**src/rtl/branch_unit.sv**
```systemverilog
// Branch unit: status register, program counter and a three-state branch
// sequencer (IDLE -> EVAL -> UPDATE). The branch is accepted at edge T.
// Its condition and target are resolved at T+1. The pc, taken and br_done
// change at T+2.
// Optional feature: define BRANCH_LINK_EN to make condition 111 an
// always-taken branch-and-link that writes the link register. Without the
// macro, 111 is reserved (never taken) and lr is tied to zero.

module branch_unit (
  input  logic       clk,
  input  logic       reset_n,
  input  logic       load_s,
  input  logic [2:0] status_in,
  input  logic       pc_inc,
  input  logic       br_valid,
  input  logic [2:0] br_cond,
  input  logic [7:0] br_offset,
  output logic       br_ready,
  output logic       br_done,
  output logic       taken,
  output logic [8:0] pc,
  output logic [8:0] lr,
  output logic [2:0] status
);

  typedef enum logic [1:0] {
    IDLE   = 2'd0,
    EVAL   = 2'd1,
    UPDATE = 2'd2
  } state_t;

  localparam logic [2:0] COND_ALWAYS = 3'b000;
  localparam logic [2:0] COND_EQ     = 3'b001;
  localparam logic [2:0] COND_NE     = 3'b010;
  localparam logic [2:0] COND_LT     = 3'b011;
  localparam logic [2:0] COND_LE     = 3'b100;
  localparam logic [2:0] COND_LINK   = 3'b111;

  state_t     state;
  state_t     next_state;

  logic [2:0] cond_q;
  logic [7:0] offset_q;
  logic       take_q;
  logic [8:0] target_q;

  logic       accept;
  logic       cond_met;
  logic [8:0] pc_plus1;
  logic [8:0] branch_target;

  logic       flag_n;
  logic       flag_v;
  logic       flag_z;

  assign flag_n = status[2];
  assign flag_v = status[1];
  assign flag_z = status[0];

  assign pc_plus1      = pc + 9'd1;
  assign branch_target = pc_plus1 + {offset_q[7], offset_q};

  // Next state, ready flag and acceptance strobe
  always_comb begin
    next_state = state;
    br_ready   = 1'b0;
    accept     = 1'b0;
    case (state)
      IDLE: begin
        br_ready = 1'b1;
        if (br_valid) begin
          accept     = 1'b1;
          next_state = EVAL;
        end
      end
      EVAL:    next_state = UPDATE;
      UPDATE:  next_state = IDLE;
      default: next_state = IDLE;
    endcase
  end

  // Condition decode against the status register
  always_comb begin
    cond_met = 1'b0;
    case (cond_q)
      COND_ALWAYS: cond_met = 1'b1;
      COND_EQ:     cond_met = flag_z;
      COND_NE:     cond_met = ~flag_z;
      COND_LT:     cond_met = flag_n ^ flag_v;
      COND_LE:     cond_met = (flag_n ^ flag_v) | flag_z;
`ifdef BRANCH_LINK_EN
      COND_LINK:   cond_met = 1'b1;
`else
      COND_LINK:   cond_met = 1'b0;
`endif
      default:     cond_met = 1'b0;
    endcase
  end

  // Sequencer state register
  always_ff @(posedge clk or negedge reset_n) begin
    if (!reset_n) begin
      state <= IDLE;
    end else begin
      state <= next_state;
    end
  end

  // Status flags load on any edge with load_s, regardless of sequencer state
  always_ff @(posedge clk or negedge reset_n) begin
    if (!reset_n) begin
      status <= 3'b000;
    end else if (load_s) begin
      status <= status_in;
    end
  end

  // Capture the accepted request, then latch the resolved decision in EVAL
  always_ff @(posedge clk or negedge reset_n) begin
    if (!reset_n) begin
      cond_q   <= 3'b000;
      offset_q <= 8'h00;
      take_q   <= 1'b0;
      target_q <= 9'h000;
    end else begin
      if (accept) begin
        cond_q   <= br_cond;
        offset_q <= br_offset;
      end
      if (state == EVAL) begin
        take_q   <= cond_met;
        target_q <= branch_target;
      end
    end
  end

  // Program counter, taken flag and completion pulse
  always_ff @(posedge clk or negedge reset_n) begin
    if (!reset_n) begin
      pc      <= 9'h000;
      taken   <= 1'b0;
      br_done <= 1'b0;
    end else begin
      br_done <= 1'b0;
      if (state == UPDATE) begin
        pc      <= take_q ? target_q : pc_plus1;
        taken   <= take_q;
        br_done <= 1'b1;
      end else if (state == IDLE && !br_valid && pc_inc) begin
        pc <= pc_plus1;
      end
    end
  end

`ifdef BRANCH_LINK_EN
  // Link register saves the return address on a branch-and-link
  always_ff @(posedge clk or negedge reset_n) begin
    if (!reset_n) begin
      lr <= 9'h000;
    end else if (state == UPDATE && cond_q == COND_LINK) begin
      lr <= pc_plus1;
    end
  end
`else
  assign lr = 9'h000;
`endif

endmodule

```
**config.mk**
```make
export PLATFORM = asap7
export DESIGN_NAME = branch_unit
export DESIGN_NICKNAME = d
export VERILOG_FILES = /design/src/rtl/branch_unit.sv
export SDC_FILE = /design/constraint.sdc
export NUM_CORES = 1
export LEC_CHECK = 0
export BUFFER_PORTS_ARGS = -buffer_cell BUFx3_ASAP7_75t_R
export CAP_MARGIN = 20
export CORE_MARGIN = 1
export CORE_UTILIZATION = 32
export CORNER = TC
export CTS_CLUSTER_SIZE = 8
export DETAILED_ROUTE_END_ITERATION = 8
export PLACE_DENSITY = 0.55
export SYNTH_ARGS = -nofsm -noshare
export SYNTH_HDL_FRONTEND = slang
export SYNTH_SLANG_ARGS = --single-unit
export TNS_END_PERCENT = 30
```
**constraint.sdc**
```tcl
# times in ps, capacitances in fF
create_clock -name clk -period 500 [get_ports clk]
set_input_delay 100 -clock clk [delete_from_list [all_inputs] [get_ports clk]]
set_output_delay 100 -clock clk [all_outputs]
set_load 1 [all_outputs]
```
Yosys cells after proc, flatten, opt, wreduce, memory -nomap -nowiden
Index checks and enable logic that the tools add are counted.

storage, ports and cells
  bits in registers = 37
  input bits = 19
  output and inout bits = 24
  logic and storage cells = 37

cells by class
  $add $sub $neg = 2
  equality and inequality tests = 7
  multiplexer cells = 10
  bitwise gates (word level) = 3
  reductions and logical operators = 6

operators by type and width
  kind                                                                   count
  9-bit 2-to-1 mux                                                       3
  9-bit by 1-bit adder with 9-bit output, second input constant          1
  9-bit adder                                                            1
  3-bit by 2-bit equality test with 1-bit output, second input constant  2
  1-bit case mux with 5 select lines                                     1
  1-bit 2-to-1 mux                                                       4
  2-bit case mux with 2 select lines                                     1
  3-bit by 1-bit equality test with 1-bit output, second input constant  1
  3-bit equality test, second input constant                             1
  3-bit logical NOT                                                      1
  2-bit by 1-bit equality test with 1-bit output, second input constant  1
  2-bit equality test, second input constant                             1
  1-bit logical AND                                                      2
  2-bit logical NOT                                                      1
  2-bit 2-to-1 mux                                                       1
  2-bit != test, second input constant                                   1
  2-bit nonzero test                                                     1
  1-bit logical NOT                                                      1
  1-bit inverter                                                         1
  1-bit bitwise OR                                                       1
  1-bit XOR                                                              1

Depth between registers and ports, before layout
  depth in word-level cells = 5
  mapped depth = 13
  depth with buffers taken out = 13

Worst setup path after synthesis
No wires, ideal clock.

  path kind = flip-flop to flip-flop
  start = register pc[0]
  end = register target_q[8]
  library setup time = 21.7 ps
  arrival = 410.7 ps
  data required time = 478.3 ps
  setup slack = 67.6 ps
  cell stages (with the launch flop) = 13
  path buffers = 1
  clock period less this slack = 432.4 ps
  cells stage by stage = DFFASRHQNx1 BUFx3 NOR2x1 XNOR2x2 FAx1 FAx1 INVx1 AND4x1 OR3x1 OA21x2 AO21x1 AO221x1 AND4x2

on the way
  cells in the longest elaborated chain, start to end = 2

ends and longest elaborated chain
  element                                 line  RTL
  from (decl)                             21    output logic [8:0] pc,
  from (signal assigned)                  146   pc <= take_q ? target_q : pc_plus1;
  from (signal assigned)                  150   pc <= pc_plus1;
  9-bit by 1-bit adder with 9-bit output  60    assign pc_plus1 = pc + 9'd1;
  9-bit adder                             61    assign branch_target = pc_plus1 + {offset_q[7], offset_q};
  to (signal assigned)                    132   target_q <= branch_target;
  to (decl)                               45    logic [8:0] target_q;

No other way between the ends.
A chain may end at the register's enable or synchronous reset.

Final worst setup path
  start = register pc[1]
  end = register target_q[8]

The elaborated chain is that of the path after synthesis.

==> impl_summary.txt <==
----------------------------------------------------
[Clock tree]
  Clock slew at reported path FFs ... 40 ps
  Number of buffers between clock root and the deepest sink ... 2
  Clock root buffer master ... BUFx2_ASAP7_75t_R
  TritonCTS clock tree ... built
  CTS H-Tree Depth ... 2
  Number of setup buffers added after CTS ... 0
  Number of hold-repair buffers added at the cts stage ... 0
  Clock Sinks ... 37
  Post-cts resize count ... 0
  Insertion delay to the later sink of the worst-skew pair ... 55 ps
  TritonCTS Buffers ... 5

[Cells and area]
  Share of final-layout standard cells stronger than drive strength 1 ... 30.9%
  Area grow syn2layout ... 17.8%
  Final design area excluding fillers ... 39.8 µm²
  Number of antenna diodes ... 0
  Final #Nets ... 332

[Route]
  Detailed Routing Iterations Pass 1 ... 3
  Vias after detailed routing ... 2362
  Number of design rule violations left after detail routing ... 0
  DRC violation total after the first TritonRoute iteration ... 38
  Average detailed-routed wire length per instance ... 1.70 µm
  Post-route antenna net violation count ... 0
  Wire length reported by the detailed router ... 653 µm
  Vias per inst ... 6.14

[Min path]
  Min-Delay Path Class ... in2async

[Timing]
  Pin slew with the least headroom to its limit ... 188 ps
  Fin Hold WS ... 53.3 ps
  RSZ-0062 raised after global routing ... false
  Slew headroom ... 41.3%
  Setup Total Neg Slack ... 0 ps
  Portion of the clock cycle consumed by the worst path in the final layout ... 94.8%
  Hold violation count in the final report ... 0
  Final count of pins violating max slew ... 0
  Worst setup skew after layout ... 6.27 ps
  FMAX ... 2110 MHz
  Final worst slack ... 25.8 ps
  Fin crit period ... 474 ps
  Number of setup violations in the final report ... 0

[Floorplanning]
  Height of the die ... 12.3 µm
  Die width ... 12.3 µm
  # IOs ... 43
  Starting density of the core ... 33.2%
  Core box area ... 102 µm²
  Number of cell rows ... 37
  Area of the die ... 151 µm²

[Synthesis]
  Most common cell in the synthesized netlist ... DFFASRHQNx1_ASAP7_75t_R
  Yosys top cell by area ... DFFASRHQNx1_ASAP7_75t_R
  Area share of the largest cell type after synthesis ... 41.5%
  Yosys Warn Count ... 1
  Sequential cell area fraction in the yosys report ... 41.5%
  Dominant synthesized flop cell ... DFFASRHQNx1_ASAP7_75t_R
  Syn Std Cell Area ... 33.8 µm²
  Biggest area contributors in the synthesized netlist ... DFFASRHQNx1_ASAP7_75t_R 41%, AO21x1_ASAP7_75t_R 7.0%, NOR2x1_ASAP7_75t_R 5.2%
  Post-Synthesis Mean Instance Area ... 0.138 µm²
  Post-synth top cells ... 37 x DFFASRHQNx1_ASAP7_75t_R, 31 x INVx1_ASAP7_75t_R, 27 x AO21x1_ASAP7_75t_R, 20 x NOR2x1_ASAP7_75t_R, 19 x BUFx2_ASAP7_75t_R
  #FFs+latches synth ... 37
  Synth cell types ... 35
  Share of flip-flops with an asynchronous set or reset after synthesis ... 100%
  Cells after synthesis ... 246

[Global routing]
  Overall routing resource usage ... 5.42%
  First-pass GRT wire length ... 1060 µm
  Remaining global-route overflow ... 0
  Vias in the first global route ... 2173
  Largest net degree at the start of global routing ... 38

[Critical path]
  Combined buffer and inverter count along the critical path ... 2
  Critical-path cell list ... XOR2x2, FAx1, INVx1, FAx1, FAx1, INVx1, AO32x1, OR3x1, OA211x2, AOI21x1, AO221x1, AND4x2
  Most used cell along the critical path ... FAx1_ASAP7_75t_R
  Endpoint kind of the worst setup timing path ... register
  Crit start category ... register
  Highest-delay cell along the critical path ... DFFASRHQNx1_ASAP7_75t_R
  Kind of cell adding the most delay to the critical path ... compound AO/OA/AOI/OAI gates
  Arrival time worst endpoint ... 510 ps
  Cells on worst reg2reg path ... 12
  Start-to-end type of the worst setup path ... reg2reg
  Highest cell delay on the worst timing path ... 93 ps
  Critical path depth in cells ... 12
  Critical path peak fanout ... 7
  Required time worst endpoint ... 536 ps

[Power]
  Sum of internal, switching and leakage power ... 523 µW
  Reported leakage power ... 25.2 nW
  Max rail drop VDD ... 3.32 mV
  PD cells ... 13100 nW/µm²

[Placement]
  Minimum setup slack after placement ... 36.7 ps
  Dpl cell area ... 39.2 µm²
  Hpwl dp ... 490 µm
  Placer Congestion ... 0.566
  Port Buf Inserts ... 33

[Run]
  Max-Cap Viols ... 0

[Outcome]
  Status ... finished clean

----------------------------------------------------
-- power by group --
| group | switching, mW | internal, mW |
|---|---|---|
| combinational | 0.138 | 0.175 |
| clock | 0.0316 | 0.0143 |
| sequential | 0.0385 | 0.126 |
| total | 0.208 | 0.315 |
-- cells in the final DEF (no fill, tap or decap) --
cell type,count
BUFx3_ASAP7_75t_R,36
INVx1_ASAP7_75t_R,31
OA211x2_ASAP7_75t_R,9
BUFx2_ASAP7_75t_R,6
AO222x2_ASAP7_75t_R,1
XOR2x2_ASAP7_75t_R,4
AND4x2_ASAP7_75t_R,1
MAJx2_ASAP7_75t_R,2
AO21x1_ASAP7_75t_R,27
OAI21x1_ASAP7_75t_R,2
TIEHIx1_ASAP7_75t_R,37
TIELOx1_ASAP7_75t_R,9
AOI22x1_ASAP7_75t_R,1
AND5x1_ASAP7_75t_R,1
AOI21x1_ASAP7_75t_R,11
OR4x1_ASAP7_75t_R,4
NOR2x1_ASAP7_75t_R,20
INVx5_ASAP7_75t_R,1
INVx3_ASAP7_75t_R,1
DFFASRHQNx1_ASAP7_75t_R,37
FAx1_ASAP7_75t_R,3
OR3x1_ASAP7_75t_R,6
AO221x1_ASAP7_75t_R,3
AO22x1_ASAP7_75t_R,1
OR5x1_ASAP7_75t_R,1
OA21x2_ASAP7_75t_R,9
OA31x2_ASAP7_75t_R,1
XNOR2x1_ASAP7_75t_R,2
AND4x1_ASAP7_75t_R,3
XNOR2x2_ASAP7_75t_R,10
AO32x1_ASAP7_75t_R,2
NAND2x1_ASAP7_75t_R,8
AND2x2_ASAP7_75t_R,6
AND3x1_ASAP7_75t_R,6
OR2x2_ASAP7_75t_R,9
-- metal layers --
layer	track usage [%]	vias up	routed length, µm	part of all wire (%)
M1	-	883	-	-
M2	13.2	1305	271	42
M3	9.80	146	293	45
M4	1.97	28	60	9.2
M5	1.73	0	28	4.3
M6	0	0	0	0
M7	0	-	0	0
-- flip-flops by register name, summed over array words and instances (netlist names) --
name	flops
pc	9
target_q	9
offset_q	8
cond_q	3
status	3
state	2
br_done	1
take_q	1
taken	1
-- cell families (layout without fill, tap and decap cells) --
group           after synthesis  count (layout)  synth area share [%]
other cells                   2              46                 0.259
xor+xnor                     16              16                  7.67
flops                        37              37                  41.5
fa+ha+maj                     5               5                  2.59
simple gates                 65              65                  17.4
buf+inv                      54              75                  9.40
compound gates               67              67                  21.3
-- per-stage QoR --
step                      std cells  util, %
after floorplan                 290        -
after global placement          377     38.5
after detailed placement        377     38.5
after CTS                       385     39.1
after global routing            385     39.1
final                           385     39.1
-- final cells by class --
cell class                 instances  area (µm²)
sequential                        37        14.0
tap                               74        2.16
fill                             571        62.1
clock inverter                     2       0.175
inverter                          31        1.36
clock buffer                       6       0.437
tie                               46        2.01
multi-input combinational        153        16.5
timing repair buffer              36        3.15
-- path summary, 6_finish.rpt --
check | from | to | slack [ps]
min in group clk | status_in[1] | status[1] | 55
worst max register to register | pc[1] | target_q[8] | 26
max in group asynchronous | reset_n | pc[6] | 410
worst min-delay path | reset_n | target_q[4] | 53
worst min register to register | target_q[1] | target_q[1] | 56
worst max-delay path | pc[1] | target_q[8] | 26
Note: power is estimated with default switching activity, not from simulation.
